===== config.mk =====
export PLATFORM = ihp-sg13g2
export DESIGN_NAME = digit_serial_adder
export DESIGN_NICKNAME = d
export VERILOG_FILES = /design/src/rtl/digit_serial_adder_pkg.sv /design/src/rtl/digit_rca.sv /design/src/rtl/digit_serial_adder.sv
export SDC_FILE = /design/constraint.sdc
export NUM_CORES = 1
export LEC_CHECK = 0
export ABC_AREA = 0
export BUFFER_PORTS_ARGS = -buffer_cell sg13g2_buf_2
export CAP_MARGIN = 10
export CORE_UTILIZATION = 40
export DETAILED_ROUTE_END_ITERATION = 6
export GPL_TIMING_DRIVEN = 0
export MAX_ROUTING_LAYER = Metal4
export PLACE_DENSITY = 0.67
export SYNTH_ARGS = -nofsm -noshare
export SYNTH_HDL_FRONTEND = slang
export SYNTH_SLANG_ARGS = --single-unit
export TNS_END_PERCENT = 100

===== constraint.sdc =====
create_clock -name clk -period 1.9 [get_ports clk]
set_clock_uncertainty 0.1 [all_clocks]
set_input_delay 0 -clock clk [delete_from_list [all_inputs] [get_ports clk]]
set_output_delay 0 -clock clk [all_outputs]
set_load 0.01 [all_outputs]

===== src/rtl/digit_serial_adder_pkg.sv =====
// Shared definitions for the digit-serial adder: FSM encoding and parameter sanity check.
package digit_serial_adder_pkg;

  typedef enum logic [1:0] {
    ST_IDLE = 2'd0,
    ST_RUN  = 2'd1,
    ST_DONE = 2'd2
  } state_e;

  function automatic bit cfg_ok(input int width, input int digit);
    return (digit >= 1) && (digit <= width) && ((width % digit) == 0);
  endfunction

endpackage


===== src/rtl/digit_rca.sv =====
// Combinational DIGIT-wide ripple-carry adder built from replicated full-adder cells.
// Also exports the carry into the MSB cell so the caller can derive signed overflow.
module digit_rca #(
  parameter int DIGIT = 2
) (
  input  logic [DIGIT-1:0] a_i,
  input  logic [DIGIT-1:0] b_i,
  input  logic             cin_i,
  output logic [DIGIT-1:0] sum_o,
  output logic             cout_o,
  output logic             cmsb_o
);

  // Each cell owns its own carry nets so the chain is not one self-referencing vector.
  for (genvar i = 0; i < DIGIT; i++) begin : g_fa
    logic ci;
    logic co;
    if (i == 0) begin : g_first
      assign ci = cin_i;
    end else begin : g_next
      assign ci = g_fa[i-1].co;
    end
    assign sum_o[i] = a_i[i] ^ b_i[i] ^ ci;
    assign co       = (a_i[i] & b_i[i]) | (ci & (a_i[i] ^ b_i[i]));
  end

  assign cout_o = g_fa[DIGIT-1].co;
  assign cmsb_o = g_fa[DIGIT-1].ci;

endmodule


===== src/rtl/digit_serial_adder.sv =====
// Multi-cycle adder/subtractor: DIGIT bits per cycle, carry held in a register between digits.
// Operands accepted only in IDLE; result held in DONE until consumed (no skid).
module digit_serial_adder
  import digit_serial_adder_pkg::*;
#(
  parameter int WIDTH = 8,
  parameter int DIGIT = 2
) (
  input  logic             clk,
  input  logic             rst_n,
  input  logic             in_valid,
  output logic             in_ready,
  input  logic [WIDTH-1:0] a,
  input  logic [WIDTH-1:0] b,
  input  logic             cin,
  input  logic             sub,
  output logic             out_valid,
  input  logic             out_ready,
  output logic [WIDTH-1:0] sum,
  output logic             cout,
  output logic             ovf
);

  localparam int NDIG = WIDTH / DIGIT;
  localparam int CW   = (NDIG > 1) ? $clog2(NDIG) : 1;
  localparam logic [CW-1:0] CNT_LAST = CW'(NDIG - 1);

  if (!cfg_ok(WIDTH, DIGIT)) begin : g_bad_cfg
    $error("digit_serial_adder: WIDTH must be a positive multiple of DIGIT");
  end

  state_e           state_q, state_d;
  logic [WIDTH-1:0] a_q, a_d;
  logic [WIDTH-1:0] b_q, b_d;
  logic [WIDTH-1:0] sum_q, sum_d;
  logic             carry_q, carry_d;
  logic             cout_q, cout_d;
  logic             ovf_q, ovf_d;
  logic [CW-1:0]    cnt_q, cnt_d;

  logic [DIGIT-1:0] dig_sum;
  logic             dig_cout;
  logic             dig_cmsb;
  logic [WIDTH-1:0] dig_ext;

  digit_rca #(.DIGIT(DIGIT)) u_rca (
    .a_i    (a_q[DIGIT-1:0]),
    .b_i    (b_q[DIGIT-1:0]),
    .cin_i  (carry_q),
    .sum_o  (dig_sum),
    .cout_o (dig_cout),
    .cmsb_o (dig_cmsb)
  );

  // New digit enters at the top; after NDIG shifts the first digit sits at bit 0.
  assign dig_ext = WIDTH'(dig_sum) << (WIDTH - DIGIT);

  always_comb begin
    state_d = state_q;
    a_d     = a_q;
    b_d     = b_q;
    sum_d   = sum_q;
    carry_d = carry_q;
    cout_d  = cout_q;
    ovf_d   = ovf_q;
    cnt_d   = cnt_q;
    case (state_q)
      ST_IDLE: begin
        if (in_valid) begin
          a_d     = a;
          b_d     = sub ? ~b : b;
          carry_d = sub ? ~cin : cin;
          cnt_d   = '0;
          state_d = ST_RUN;
        end
      end
      ST_RUN: begin
        sum_d   = (sum_q >> DIGIT) | dig_ext;
        a_d     = a_q >> DIGIT;
        b_d     = b_q >> DIGIT;
        carry_d = dig_cout;
        if (cnt_q == CNT_LAST) begin
          cout_d  = dig_cout;
          ovf_d   = dig_cmsb ^ dig_cout;
          state_d = ST_DONE;
        end else begin
          cnt_d = cnt_q + CW'(1);
        end
      end
      ST_DONE: begin
        if (out_ready) begin
          state_d = ST_IDLE;
        end
      end
      default: state_d = ST_IDLE;
    endcase
  end

  always_ff @(posedge clk) begin
    if (!rst_n) begin
      state_q <= ST_IDLE;
      a_q     <= '0;
      b_q     <= '0;
      sum_q   <= '0;
      carry_q <= 1'b0;
      cout_q  <= 1'b0;
      ovf_q   <= 1'b0;
      cnt_q   <= '0;
    end else begin
      state_q <= state_d;
      a_q     <= a_d;
      b_q     <= b_d;
      sum_q   <= sum_d;
      carry_q <= carry_d;
      cout_q  <= cout_d;
      ovf_q   <= ovf_d;
      cnt_q   <= cnt_d;
    end
  end

  assign in_ready  = (state_q == ST_IDLE);
  assign out_valid = (state_q == ST_DONE);
  assign sum       = sum_q;
  assign cout      = cout_q;
  assign ovf       = ovf_q;

endmodule


===== ihp-sg13g2_excerpts/config.mk =====
# Some lines of ihp-sg13g2/config.mk
# The design's config.mk overrides what is set with ?=.
export DONT_USE_CELLS += \
sg13g2_lgcp_1 \
sg13g2_sighold \
sg13g2_slgcp_1 \
sg13g2_dfrbp_2
export MIN_ROUTING_LAYER    ?= Metal2
export MAX_ROUTING_LAYER    ?= Metal5

===== ihp-sg13g2_excerpts/tech.lef =====
# Some lines of ihp-sg13g2/lef/sg13g2_tech.lef
LAYER Metal1
  TYPE ROUTING ;
  DIRECTION HORIZONTAL ;
  PITCH 0.42 ;
  WIDTH 0.16 ;
END Metal1
LAYER Metal2
  TYPE ROUTING ;
  DIRECTION VERTICAL ;
  PITCH 0.48 ;
  WIDTH 0.20 ;
END Metal2
LAYER Metal3
  TYPE ROUTING ;
  DIRECTION HORIZONTAL ;
  PITCH 0.42 ;
  WIDTH 0.20 ;
END Metal3
LAYER Metal4
  TYPE ROUTING ;
  DIRECTION VERTICAL ;
  PITCH 0.48 ;
  WIDTH 0.20 ;
END Metal4
LAYER Metal5
  TYPE ROUTING ;
  DIRECTION HORIZONTAL ;
  PITCH 0.42 ;
  WIDTH 0.20 ;
END Metal5
# Some lines of ihp-sg13g2/lef/sg13g2_stdcell.lef
SITE CoreSite
  CLASS CORE ;
  SIZE 0.48 BY 3.78 ;
END CoreSite

===== ihp-sg13g2_excerpts/setRC.tcl =====
# Some lines of ihp-sg13g2/setRC.tcl
# kohm/um and pF/um, for estimates until the routed wires are extracted.
set_layer_rc -layer Metal2 -resistance 2.53519E-03 -capacitance 1.69121E-04
set_layer_rc -layer Metal3 -resistance 1.54329E-03 -capacitance 1.82832E-04
set_layer_rc -layer Metal4 -resistance 6.31424E-04 -capacitance 1.66454E-04
set_layer_rc -layer Metal5 -resistance 6.84051E-04 -capacitance 8.57431E-05
set_wire_rc -signal -resistance 2.07259E-03 -capacitance 1.73072E-04
set_wire_rc -clock -resistance 2.48603E-03 -capacitance 1.44812E-04

===== ihp-sg13g2_excerpts/cells.lib =====
/* Excerpt of the cell library that the flow read, with its values unchanged. Cells: for some kinds
   of gate, the type with the most instances after synthesis (run 1). It also covers part of the
   worst setup path after synthesis (run 1). Delay tables are given for some arcs of that path, cut
   to the rows and columns near its slews and loads. Everything else is left out. */
/* ihp-sg13g2/lib/sg13g2_stdcell_typ_1p20V_25C.lib */
library (sg13g2_stdcell_typ_1p20V_25C) {
  delay_model : table_lookup;
  capacitive_load_unit (1,pf);
  leakage_power_unit : "1pW";
  time_unit : "1ns";
  voltage_unit : "1V";
  input_threshold_pct_fall : 50;
  input_threshold_pct_rise : 50;
  nom_temperature : 25;
  nom_voltage : 1.2;
  output_threshold_pct_fall : 50;
  output_threshold_pct_rise : 50;
  slew_lower_threshold_pct_fall : 20;
  slew_lower_threshold_pct_rise : 20;
  slew_upper_threshold_pct_fall : 80;
  slew_upper_threshold_pct_rise : 80;
  operating_conditions (sg13g2_stdcell_typ_1p20V_25C) {
    process : 1;
    temperature : 25;
    voltage : 1.2;
  }
  lu_table_template (TIMING_DELAY_7x7ds1) {
    variable_1 : input_net_transition;
    variable_2 : total_output_net_capacitance;
  }
  cell (sg13g2_and3_1) {
    area : 12.7008;
    pin (X) {
      direction : "output";
      function : "(A*B*C)";
      max_capacitance : 0.3;
      timing () {
        related_pin : "C";
        timing_sense : positive_unate;
        timing_type : combinational;
        cell_rise (TIMING_DELAY_7x7ds1) {
          index_1 ("0.0186, 0.0966, 0.174");
          index_2 ("0.001, 0.0234, 0.039");
          values ( \
            "0.102966, 0.178324, 0.22243", \
            "0.132, 0.208011, 0.252019", \
            "0.152779, 0.230248, 0.274508" \
          );
        }
      }
    }
    pin (A) {
      direction : "input";
      capacitance : 0.00253572;
    }
    pin (B) {
      direction : "input";
      capacitance : 0.00251441;
    }
    pin (C) {
      direction : "input";
      capacitance : 0.00252248;
    }
  }
  cell (sg13g2_buf_8) {
    area : 23.5872;
    pin (X) {
      direction : "output";
      function : "A";
      max_capacitance : 2.4;
      timing () {
        related_pin : "A";
        timing_sense : positive_unate;
        timing_type : combinational;
        cell_rise (TIMING_DELAY_7x7ds1) {
          index_1 ("0.0186, 0.0966");
          index_2 ("0.001, 0.1872, 0.312");
          values ( \
            "0.0558704, 0.128711, 0.172578", \
            "0.0936785, 0.167695, 0.211413" \
          );
        }
      }
    }
    pin (A) {
      direction : "input";
      capacitance : 0.00856578;
    }
  }
  cell (sg13g2_dfrbpq_1) {
    area : 48.9888;
    cell_leakage_power : 510.516;
    pin (Q) {
      direction : "output";
      function : "IQ";
      max_capacitance : 0.3;
      timing () {
        related_pin : "CLK";
        timing_sense : non_unate;
        timing_type : rising_edge;
        cell_rise (TIMING_DELAY_7x7ds1) {
          index_1 ("0.0186, 0.0966");
          index_2 ("0.001, 0.0234");
          values ( \
            "0.156312, 0.221556", \
            "0.193883, 0.259702" \
          );
        }
      }
    }
    pin (CLK) {
      direction : "input";
      capacitance : 0.00276968;
    }
    pin (D) {
      direction : "input";
      capacitance : 0.00141962;
    }
    pin (RESET_B) {
      direction : "input";
      capacitance : 0.00508666;
    }
    ff (IQ,IQN) {
      clear : "RESET_B'";
      clocked_on : "CLK";
      next_state : "D";
    }
  }
  cell (sg13g2_nand2b_1) {
    area : 9.072;
    cell_leakage_power : 128.618;
    pin (Y) {
      direction : "output";
      function : "!(!A_N*B)";
      max_capacitance : 0.3;
    }
    pin (A_N) {
      direction : "input";
      capacitance : 0.00224218;
    }
    pin (B) {
      direction : "input";
      capacitance : 0.00302537;
    }
  }
  cell (sg13g2_nor2b_2) {
    area : 12.7008;
    pin (Y) {
      direction : "output";
      function : "!(A+!B_N)";
      max_capacitance : 0.6;
      timing () {
        related_pin : "B_N";
        timing_sense : positive_unate;
        timing_type : combinational;
        cell_rise (TIMING_DELAY_7x7ds1) {
          index_1 ("0.0186, 0.0966, 0.174");
          index_2 ("0.001, 0.0468");
          values ( \
            "0.0785573, 0.213982", \
            "0.116584, 0.252127", \
            "0.14183, 0.278166" \
          );
        }
      }
    }
    pin (A) {
      direction : "input";
      capacitance : 0.00567165;
    }
    pin (B_N) {
      direction : "input";
      capacitance : 0.00268047;
    }
  }
  cell (sg13g2_nor3_1) {
    area : 9.072;
    pin (Y) {
      direction : "output";
      function : "!(A+B+C)";
      max_capacitance : 0.3;
      timing () {
        related_pin : "C";
        timing_sense : negative_unate;
        timing_type : combinational;
        cell_rise (TIMING_DELAY_7x7ds1) {
          index_1 ("0.0186, 0.0966");
          index_2 ("0.001, 0.0234, 0.039");
          values ( \
            "0.05497, 0.255903, 0.392517", \
            "0.079928, 0.28532, 0.42247" \
          );
        }
      }
    }
    pin (A) {
      direction : "input";
      capacitance : 0.00301098;
    }
    pin (B) {
      direction : "input";
      capacitance : 0.00302226;
    }
    pin (C) {
      direction : "input";
      capacitance : 0.00289876;
    }
  }
  cell (sg13g2_o21ai_1) {
    area : 9.072;
    cell_leakage_power : 126.64;
    pin (Y) {
      direction : "output";
      function : "!((A1+A2)*B1)";
      max_capacitance : 0.3;
      timing () {
        related_pin : "A2";
        timing_sense : negative_unate;
        timing_type : combinational;
        cell_fall (TIMING_DELAY_7x7ds1) {
          index_1 ("0.0186, 0.0966");
          index_2 ("0.001, 0.0234");
          values ( \
            "0.0393224, 0.133673", \
            "0.0625656, 0.168741" \
          );
        }
      }
    }
    pin (A1) {
      direction : "input";
      capacitance : 0.00337155;
    }
    pin (A2) {
      direction : "input";
      capacitance : 0.0033406;
    }
    pin (B1) {
      direction : "input";
      capacitance : 0.00320963;
    }
  }
}

Word level (Yosys, flattened, before mapping)
Index checks and enable logic that the tools add are counted.
Widths: inputs -> output; s select.

operators by class
  add/subtract/negate cells = 1
  bitwise operators = 14
  mux-type cells = 15
  equality and inequality tests = 7
  reductions and logical operators = 6

operator list
  kind                 number
  $pmux 8 s2           2
  $mux 8               3
  $mux 2               5
  $not 8->8            1
  $or 6x8->8           1
  $ne 2x2->1 const B   3
  $pmux 2 s3           1
  $reduce_and 3->1     2
  $xor 1x1->1          5
  $and 1x1->1          4
  $eq 2x2->1 const B   2
  $pmux 2 s2           1
  $reduce_and 2->1     2
  $add 2x1->2 const B  1
  $eq 2x1->1 const B   1
  $logic_not 2->1      1
  $mux 1               2
  $ne 2x1->1 const B   1
  $or 1x1->1           2
  $pmux 1 s2           1
  $reduce_bool 2->1    1
  $not 1->1            1

word-level totals
  input bits = 22
  register bits after elaboration = 31
  output and inout port bits = 12
  word-level logic and storage cells = 51

Longest topological paths before layout
Gate-level depths: netlist (run 1).

  depth after elaboration = 6
  gate-level depth with buffers = 5
  mapped depth without buffers = 4

Cells and area by module
Synthesis (run 1) repeated with hierarchy kept, for this count alone.

unflattened totals
  cells, all modules = 187
  area, all modules = 3218.7 um2

by module, submodules not included
  module              instances  area each (um2)  sequential area each (um2)  cells each
  digit_serial_adder  1          3097.2           1518.7                      177
  digit_rca           1          121.6            0.0                         10

Worst setup path before layout (run 1)
No wires, ideal clock.

  path type = reg2reg
  start point = register state_q[0]
  end point = register ovf_q, in the netlist ovf
  path slack = 963 ps
  setup time = 129 ps
  cell stages (with the launch flop) = 6
  buffers on the path = 1
  data required time = 1671 ps
  arrival = 708 ps
  clock period less this slack = 937 ps
  path through = dfrbpq_1 nor2b_2 buf_8 and3_1 o21ai_1 nor3_1

on the way
  cells in the longest elaborated chain, start to end = 2

RTL lines
  element                            line                       RTL
  start: declaration                 digit_serial_adder.sv:32   state_e state_q, state_d;
  start signal: assignment           digit_serial_adder.sv:110  state_q <= state_d;
  $eq 2x1->1                         digit_serial_adder.sv:67   case (state_q)
  $reduce_and 2->1 (no source line)  n/a
  end signal: assignment             digit_serial_adder.sv:116  ovf_q <= ovf_d;
  end: declaration                   digit_serial_adder.sv:38   logic ovf_q, ovf_d;

No other way between the ends.
A chain may end at the register's enable or synchronous reset.

Worst setup path after layout (run 1)
  start point = input port in_valid
  end point = register b_q[3]

on the way
  cells in the longest elaborated chain, start to end = 2

RTL lines
  element                            line                       RTL
  start: declaration                 digit_serial_adder.sv:11   input logic in_valid,
  $ne 2x2->1 (no source line)        n/a
  $reduce_and 2->1 (no source line)  n/a
  end signal: assignment             digit_serial_adder.sv:103  b_q <= '0;
  end signal: assignment             digit_serial_adder.sv:112  b_q <= b_d;
  end: declaration                   digit_serial_adder.sv:34   logic [WIDTH-1:0] b_q, b_d;

No other way between the ends.

Use of the excerpt's cells after synthesis (run 1)
cells by type
  library cell      number  area of all instances (um2)
  dfrbpq_1          31      1518.7
  nand2b_1          21      190.5
  o21ai_1           21      190.5
  nor3_1            6       54.4
  buf_8             3       70.8
  nor2b_2           2       25.4
  and3_1            1       12.7
  other types (17)  91      886.8
  all cells         176     2949.8

Worst setup path after synthesis (run 1), arc by arc
No wires, ideal clock.

start of the path
  path type = reg2reg
  clock arrival at the launching flip-flop = 0.0000 ns

arcs
  library cell  pins      edge in and out  input slew (ns)  output load (pF)  arc delay (ns)  output arrival (ns)
  dfrbpq_1      CLK to Q  rise to rise     0.0000           0.0207            0.2046          0.2046
  nor2b_2       B_N to Y  rise to rise     0.0927           0.0118            0.1467          0.3512
  buf_8         A to X    rise to rise     0.0765           0.0253            0.0936          0.4448
  and3_1        C to X    rise to rise     0.0287           0.0100            0.1371          0.5820
  o21ai_1       A2 to Y   rise to fall     0.0592           0.0028            0.0596          0.6416
  nor3_1        C to Y    fall to rise     0.0417           0.0014            0.0661          0.7076

end of the path
  arrival = 0.7076 ns
  data required time = 1.6707 ns
  path slack = 0.9631 ns

==> impl_metrics.toml, run 1 <==
[floorplan]
start_util_pct = 41.5
taps = 0
rows = 22
die_h_um = 121
dieArea_sq_mm = 0.0146
io_pins = 34
core_sq_mm = 0.00711
die_w_um = 121

[detailed_routing]
wl_metal4_um = 32
dr.pass1.iters = 4
routed_wl_mm = 5.80
route.detailed.drc = 0
wl_metal3_mm = 2.42
vias = 1454
wl_per_cell_um = 20.8
detail_route.iter0.violations = 80
top_layer = "Metal4"
ant_nets = 0
routed_via_density = 5.21
metal2_length_mm = 3.35

[clock_tree]
cts_root_buf = "buf_4"
cts_resized = 0
htree_levels = 3
insertion_delay_ns = 0.22
clk_path_buf_depth = 2
cts_tree = "built"
cts_sinks = 31
cts-buffers-inserted = 9
clkTransAtPathRegs_ns = 0.04

[grt]
grt_max_degree = 9
antenna_found_initial = 0
grt_pass1_vias = 1511
grt.total_usage_pct = 8.22
grt_pass1_wl_mm = 9.19
grt-ovfl-total = 0

[synth]
syn_area_per_cell_sq_um = 16.8
synthCells = 176
synth_top_area_share_pct = 51.5
synth_area_leaders = "dfrbpq_1, nand2b_1, o21ai_1"
yosys_register_bits = 31
synth_area_sq_mm = 0.00295
ys_warn_count = 1
synth_seq_area_share_pct = 51.5
synth_top_area_cell = "dfrbpq_1"
synth.distinct_cells = 24

[critical_path]
r2r-end = "b_q[3]"
critPathKind = "primary input to flip-flop"
critPathRequiredTime_ns = 1.90
critical-path-slowest-cell = "dlygate4sd3_1"
rr_startpoint = "state_q[1]"
path_cells = "dlygate4sd3_1 -> buf_8 -> buf_1 -> o21ai_1 -> buf_8 -> buf_1 -> nand3_1 -> o21ai_1 -> dlygate4sd3_1"
startpoint_type = "primary input"
worstPathMaxFanout = 8
worstRegToRegCells = 8
max_stage_delay_ns = 0.40
rrSetupSlack_ns = 0.16
cp.arrival_ns = 1.76
end_kind = "flip-flop"

[sta]
rsz0062_at_grt = "false"
fin_crit_sh_pct = 92.5
tns_ns = 0
worst_slew_pin_slew_ns = 0.262
finalSetupViolations = 0
slew_headroom_pct = 89.5
fanout_violations = 0
hold_viol = 0
min_period_ns = 1.76
fin_hold_ws_ns = 0.0392
final_max_slew_viol_count = 0
fmax_mhz = 569

[place]
globalplace.congestion = 0.587
dpl.hpwl_mm = 4.32
io_buffers = 31

[final_layout]
final_util_pct = 56.2
syn2layout_area_growth_pct = 35.2
n_antenna_cell = 0
drive_above_1_share_pct = 19.4
nets = 302
fill_cells = 413

[pwr]
powerDensity_mw_per_mm2 = 362
p_leak_nw = 215
worst_ir_drop_vdd_mv = 2.80

[flow_run]
maxCapViolCount = 0

[min_path]
holdPathEnd = "b_q[1]"
min_path_cells = 5
worstHoldStart = "b[1]"
hold_path.class = "primary input to flip-flop"

[run_status]
status = "finished, final reports clean"
[cell usage after synthesis]
cell	n
a21o_1	1
a21oi_1	20
a22oi_1	12
and2_1	3
and3_1	1
buf_1	1
buf_2	3
buf_4	3
buf_8	3
dfrbpq_1	31
inv_2	2
nand2_1	11
nand2b_1	21
nand3_1	7
nor2_1	11
nor2_2	1
nor2b_1	1
nor2b_2	2
nor3_1	6
o21ai_1	21
or2_1	2
tiehi	1
xnor2_1	3
xor2_1	9
[state kept, by name, summed over array words and instances (netlist names)]
name	count
a_q	8
b_q	8
carry_q	1
cnt_q	2
cout	1
ovf	1
state_q	2
sum	8
[kinds of logic (layout without fill, tap and decap cells)]
family,after synthesis,count (layout),synth area share [%]
buffers and inverters,12,85,5.54
AO/OA/AOI/OAI,54,54,17.5
AND/OR/NAND/NOR,66,66,19.4
flip-flops,31,31,51.5
other,1,31,0.246
XOR/XNOR,12,12,5.90
[power by group]
group / switching [mW] / internal, mW
registers: 0.0159 / 0.924
logic: 0.0792 / 0.0943
clock network: 0.157 / 0.174
total: 0.252 / 1.19
[worst max-delay path, delay by kind of cell]
kind / cells / cell delay (ns)
AO/OA/AOI/OAI: 2 / 0.32
buffers and inverters: 6 / 1.31
AND/OR/NAND/NOR: 1 / 0.13
[cells in the final DEF, fill, tap and decap left out]
master,n
nor3_1,6
buf_4,12
dfrbpq_1,31
nor2_2,1
a21oi_1,20
inv_1,1
buf_8,3
a22oi_1,12
and2_1,3
nand2_1,11
buf_2,34
nor2b_2,2
buf_1,14
or2_1,2
and3_1,1
tiehi,31
inv_2,2
xor2_1,9
nor2b_1,1
dlygate4sd3_1,19
nor2_1,11
nand2b_1,21
nand3_1,7
o21ai_1,21
a21o_1,1
xnor2_1,3
[stage by stage]
| stage | instances | worst slack (ns) | area [sq um] | power, mW |
|---|---|---|---|---|
| 2_1_floorplan | 206 | 0.963 | 3170 | 1.05 |
| 3_5_place_dp | 248 | 0.531 | 3530 | 1.09 |
| 4_1_cts | 277 | 0.145 | 3980 | 1.45 |
| 5_1_grt | 279 | 0.0144 | 3990 | 1.50 |
| 3_3_place_gp | 237 | 0.837 | 3450 | 1.09 |
| 6_report | 279 | 0.143 | 3990 | 1.45 |
[layout make-up]
type,instances,area (sq um),share of cell area (%)
Clock inverter,1,5.44,0.136
Sequential cell,31,1520,38.1
Tie cell,31,225,5.64
Timing Repair Buffer,63,686,17.2
Buffer,10,149,3.73
Inverter,2,14.5,0.364
Clock buffer,9,131,3.27
Multi-Input combinational cell,132,1260,31.6
[worst max path at each step]
stage | to | depth (start not counted) | slack [ns] | start
global route | b_q[3] | 8 | 0.01 | state_q[1]
detailed placement | b_q[2] | 7 | 0.53 | state_q[1]
floorplan | ovf | 5 | 0.96 | state_q[0]
global placement | b_q[4] | 5 | 0.84 | state_q[1]
finish | b_q[3] | 9 | 0.14 | in_valid
CTS | b_q[3] | 9 | 0.15 | in_valid
[timing repair]
| item | 4_1_cts | 5_1_grt |
|---|---|---|
| setup endpoints to repair | 0 | 1 |
| setup buffers | 0 | 2 |
| hold endpoints to repair | 20 | 0 |
| hold buffers | 19 | 0 |
[routing by layer]
| metal | vias up | global-route usage (%) |
|---|---|---|
| Metal3 | 11 | 8.77 |
| Metal1 | 809 | - |
| Metal5 | - | - |
| Metal2 | 634 | 15.7 |
| Metal4 | 0 | 0 |
Note: power is estimated with default switching activity, not from simulation.
==> inputs of run 2 (changes only) <==
--- a/config.mk
+++ b/config.mk
@@ -6,13 +6,13 @@
 export NUM_CORES = 1
 export LEC_CHECK = 0
 export ABC_AREA = 0
-export BUFFER_PORTS_ARGS = -buffer_cell sg13g2_buf_2
 export CAP_MARGIN = 10
 export CORE_UTILIZATION = 40
+export CTS_BUF_LIST = sg13g2_buf_4
 export DETAILED_ROUTE_END_ITERATION = 6
+export DONT_BUFFER_PORTS = 1
 export GPL_TIMING_DRIVEN = 0
-export MAX_ROUTING_LAYER = Metal4
-export PLACE_DENSITY = 0.67
+export PLACE_DENSITY = 0.61
 export SYNTH_ARGS = -nofsm -noshare
 export SYNTH_HDL_FRONTEND = slang
 export SYNTH_SLANG_ARGS = --single-unit
==> impl_metrics.toml, run 2 (synthesis results as in run 1) <==
[critical_path]
cp.arrival_ns = 1.38
startpoint_type = "flip-flop"
worstPathMaxFanout = 8
path_cells = "inv_2 -> buf_1 -> o21ai_1 -> buf_8 -> buf_1 -> nand3_1 -> o21ai_1"
critPathKind = "flip-flop to flip-flop"
max_stage_delay_ns = 0.26
critical-path-slowest-cell = "dfrbpq_1"
end_kind = "flip-flop"
critPathRequiredTime_ns = 1.89

[sta]
worst_slew_pin_slew_ns = 0.258
fin_crit_sh_pct = 73.2
fanout_violations = 0
min_period_ns = 1.39
slew_headroom_pct = 89.7
final_max_slew_viol_count = 0
hold_viol = 0
finalSetupViolations = 0
tns_ns = 0
fmax_mhz = 719
timing.final.ws_setup_ns = 0.508
rsz0062_at_grt = "false"

[clock_tree]
cts_resized = 0
cts_root_buf = "buf_4"
insertion_delay_ns = 0.22
cts_sinks = 31
cts_setup_buffers = 0
clkTransAtPathRegs_ns = 0.04
cts_tree = "built"
cts-buffers-inserted = 9
htree_levels = 3
clk_path_buf_depth = 2

[detailed_routing]
routed_wl_mm = 5.60
detail_route.iter0.violations = 101
wl_metal4_um = 57
dr.pass1.iters = 4
ant_nets = 0
routed_via_density = 5.57
wl_metal3_mm = 2.44
wl_per_cell_um = 22.5
vias = 1388
route.detailed.drc = 0
metal2_length_mm = 3.10

[flow_run]
maxCapViolCount = 0

[pwr]
pwr-share-comb_pct = 11.0
powerDensity_mw_per_mm2 = 381
power.share.clock_pct = 22.9
p_switching_uw = 243
p_leak_nw = 234
switching_share_pct = 17.0
sequentialPowerShare_pct = 66.1
worst_ir_drop_vdd_mv = 1.55
p_int_mw = 1.18

[floorplan]
die_h_um = 121
io_pins = 34
dieArea_sq_mm = 0.0146
start_util_pct = 41.5
die_w_um = 121
rows = 22
taps = 0
core_sq_mm = 0.00711

[grt]
grt_max_degree = 9
grt_pass1_wl_mm = 8.81
grt.total_usage_pct = 5.71
antenna_found_initial = 0
grt-ovfl-total = 0
grt_pass1_vias = 1392

[run_status]
status = "finished, final reports clean"

[place]
globalplace.congestion = 0.486
dpl.hpwl_mm = 4.34
io_buffers = 0
dp_worst_setup_slack_ns = 0.556

[final_layout]
seqCellArea_sq_mm = 0.00152
syn2layout_area_growth_pct = 26.9
multi_input_area_sq_mm = 0.00126
nets = 272
fill_cells = 399
mostFrequentLayoutCells = "dfrbpq_1, tiehi, dlygate4sd3_1"
drive_above_1_share_pct = 9.24
n_antenna_cell = 0

[min_path]
hold_path.class = "primary input to flip-flop"
run 2: cell types whose count changed in the layout (fill, tap and decap cells not counted), sizes merged:
cell | previous run | this run
dlygate4sd3 | 19 | 22
buf | 63 | 30
run 2: final timing paths:
| check | startpoint | to | slack [ns] | cells past startpoint |
|---|---|---|---|---|
| max | state_q[1] | b_q[2] | 0.51 | 7 |
| max reg2reg | state_q[1] | b_q[2] | 0.51 | 7 |
| min | in_valid | a_q[5] | 0.13 | 5 |
| min reg2reg | b_q[5] | b_q[5] | 0.20 | 2 |
run 2: final cells by class:
type	count	share of cell area (%)
tie cells	31	6.01
flip-flops and latches	31	40.6
plain buffers	10	3.97
repair buffers	33	11.7
inverters	2	0.388
multi-input cells	132	33.7
clock buffers	9	3.49
clock inverters	1	0.145
run 2: repair_timing:
item | in CTS | in global routing
endpoints found under the hold margin | 25 | 0
endpoints found under the setup margin | 0 | 0
hold buffers | 22 | 0
run 2: metal layers:
layer	part of all wire, %	vias to the layer above	track usage (%)
Metal2	55	629	14.9
Metal4	1.0	0	0
Metal1	-	751	-
Metal5	0	-	0
Metal3	44	8	8.67
run 2: power groups by stage:
stage | clock network, mW | logic (mW) | registers, mW
6_report | 0.326 | 0.157 | 0.942
5_1_grt | 0.363 | 0.172 | 0.945
4_1_cts | 0.337 | 0.155 | 0.943
3_5_place_dp | 0 | 0.124 | 0.952
3_3_place_gp | 0 | 0.117 | 0.951
2_1_floorplan | 0 | 0.0993 | 0.946
run 2: worst max-delay path: cells and delay by family, from the launching register on:
kind,cells,cell delay (ns)
buf+inv,4,0.52
simple gates,1,0.14
compound gates,2,0.23
flops,1,0.26
run 2: per-stage QoR:
| step | cell area, sq um | std cells | hold slack [ns] | util (%) | power [mW] |
|---|---|---|---|---|---|
| 2_1_floorplan | 3170 | 206 | 0.00312 | - | 1.05 |
| 3_3_place_gp | 3170 | 206 | 0.0105 | 44.6 | 1.07 |
| 3_5_place_dp | 3250 | 217 | 0.0142 | 45.7 | 1.08 |
| 4_1_cts | 3740 | 249 | 0.124 | 52.7 | 1.43 |
| 5_1_grt | 3740 | 249 | 0.152 | 52.7 | 1.48 |
| 6_report | 3740 | 249 | 0.131 | 52.7 | 1.43 |
==> inputs of run 3 (changes only) <==
--- a/config.mk
+++ b/config.mk
@@ -12,7 +12,7 @@
 export DETAILED_ROUTE_END_ITERATION = 6
 export DONT_BUFFER_PORTS = 1
 export GPL_TIMING_DRIVEN = 0
-export PLACE_DENSITY = 0.61
+export PLACE_DENSITY = 0.63
 export SYNTH_ARGS = -nofsm -noshare
 export SYNTH_HDL_FRONTEND = slang
 export SYNTH_SLANG_ARGS = --single-unit
==> constraint.sdc (replaced) <==
create_clock -name clk -period 1.26 [get_ports clk]
set_clock_uncertainty 0.1 [all_clocks]
set_input_delay 0 -clock clk [delete_from_list [all_inputs] [get_ports clk]]
set_output_delay 0 -clock clk [all_outputs]
set_load 0.01 [all_outputs]
==> impl_metrics.toml, run 3 (synthesis results as in run 1) <==
[run_status]
status = "finished, final reports clean"

[sta]
fin_hold_ws_ns = 0.135
slew_headroom_pct = 90.5
rsz0062_at_grt = "false"
fanout_violations = 0
timing.final.ws_setup_ns = 0.0982
finalSetupViolations = 0
final_max_slew_viol_count = 0
fmax_mhz = 861
worst_slew_pin_slew_ns = 0.238
fin_crit_sh_pct = 92.2
min_period_ns = 1.16
hold_viol = 0

[floorplan]
io_pins = 34
dieArea_sq_mm = 0.0146
rows = 22
die_h_um = 121
core_sq_mm = 0.00711
die_w_um = 121
start_util_pct = 41.5
taps = 0

[critical_path]
crit_end = "sum[4]"
r2r-end = "sum[4]"
critPathKind = "flip-flop to flip-flop"
end_kind = "flip-flop"
startpoint = "state_q[0]"
startpoint_type = "flip-flop"
worstRegToRegCells = 7
cp.arrival_ns = 1.15
critPathRequiredTime_ns = 1.25
rr_startpoint = "state_q[0]"
rrSetupSlack_ns = 0.1
worstPathMaxFanout = 8

[place]
dpl.hpwl_mm = 4.13
place_area_sq_mm = 0.00325
io_buffers = 0
dp_worst_setup_slack_ns = -0.103
dp.cells = 217
globalplace.congestion = 0.479

[final_layout]
fill_cells = 416
n_antenna_cell = 0
syn2layout_area_growth_pct = 27.9
nets = 274
finalNonFillerCells = 251
finish.instance_area_sq_mm = 0.00377
layout_commonest_cell = "tiehi"
final_util_pct = 53.1
mostFrequentLayoutCells = "tiehi, dfrbpq_1, dlygate4sd3_1"
drive_above_1_share_pct = 12.4

[detailed_routing]
detail_route.iter0.violations = 70
routed_via_density = 5.64
wl_per_cell_um = 22.3
vias = 1416
ant_nets = 0
dr.pass1.iters = 4
routed_wl_mm = 5.59
route.detailed.drc = 0

[pwr]
sequentialPowerShare_pct = 65.9
pwr-share-comb_pct = 11.1
power.share.clock_pct = 22.9
switching_share_pct = 17.1
worst_ir_drop_vdd_mv = 4.39
p_leak_nw = 226
p_switching_uw = 369
powerDensity_mw_per_mm2 = 572
p_int_mw = 1.79

[grt]
grt_max_degree = 9
grt_pass1_wl_mm = 9.22
grt-ovfl-total = 0
grt_pass1_vias = 1498
grt.total_usage_pct = 5.88
antenna_found_initial = 0

[clock_tree]
htree_levels = 3
cts_tree = "built"
insertion_delay_ns = 0.22
clkTransAtPathRegs_ns = 0.04
clk_path_buf_depth = 2
cts_sinks = 31
cts-buffers-inserted = 9
cts_root_buf = "buf_4"

[min_path]
hold_path.class = "primary input to flip-flop"

[flow_run]
maxCapViolCount = 0
-- run 3: cell types whose count changed in the layout (fill, tap and decap cells not counted), sizes merged --
cell | before | now
buf | 30 | 32
-- run 3: repair_timing --
item,4_1_cts,5_1_grt
hold endpoints to repair,24,0
resized for setup,3,5
hold buffers,22,0
setup buffers,1,1
endpoints found under the setup margin,15,19
-- run 3: worst min-delay path by stage --
stage	start	endpoint	slack, ns	depth (start not counted)
2_1_floorplan	rst_n	b_q[2]	0.003	2
3_3_place_gp	rst_n	b_q[3]	0.01	2
3_5_place_dp	rst_n	b_q[3]	0.01	2
4_1_cts	in_valid	a_q[3]	0.12	5
5_1_grt	in_valid	a_q[4]	0.14	5
6_report	in_valid	a_q[5]	0.14	5
-- run 3: area by class of cell --
class | instances | area, sq um | share of cell area (%)
Sequential cell | 31 | 1520 | 40.4
Clock buffer | 9 | 131 | 3.46
Timing Repair Buffer | 35 | 464 | 12.3
Multi-Input combinational cell | 132 | 1260 | 33.4
Clock inverter | 1 | 5.44 | 0.144
Inverter | 2 | 14.5 | 0.385
Buffer | 10 | 149 | 3.94
Tie cell | 31 | 225 | 5.96
-- run 3: per-stage QoR --
| step | total power [mW] | TNS (ns) |
|---|---|---|
| global placement | 1.61 | 0 |
| CTS | 2.17 | 0 |
| floorplan | 1.58 | 0 |
| global route | 2.24 | 0 |
| finish | 2.16 | 0 |
| detailed placement | 1.62 | -1.14 |
-- run 3: worst max-delay path: stages, from the launching register on --
cell and delay (ns):
dfrbpq_2 0.22, nor2b_2 0.15, buf_8 0.09, buf_2 0.11, buf_4 0.11, buf_2 0.12
nand2_1 0.07, a21oi_1 0.07
-- run 3: power by group through the flow --
stage                     Combinational, mW  Clock, mW  Sequential, mW
after floorplan                       0.150          0            1.43
after global placement                0.177          0            1.43
after detailed placement              0.187          0            1.44
after CTS                             0.235      0.509            1.42
after global routing                  0.267      0.549            1.43
final                                 0.240      0.495            1.42
-- run 3: routing by layer --
metal   routed length, um  vias to the layer above  GRT usage (%)  part of all wire [%]
Metal5                  0                        -              0                     0
Metal4                 80                        0              0                   1.4
Metal3               2340                       15           8.64                    42
Metal2               3170                      650           15.7                    57
Metal1                  -                      751              -                     -
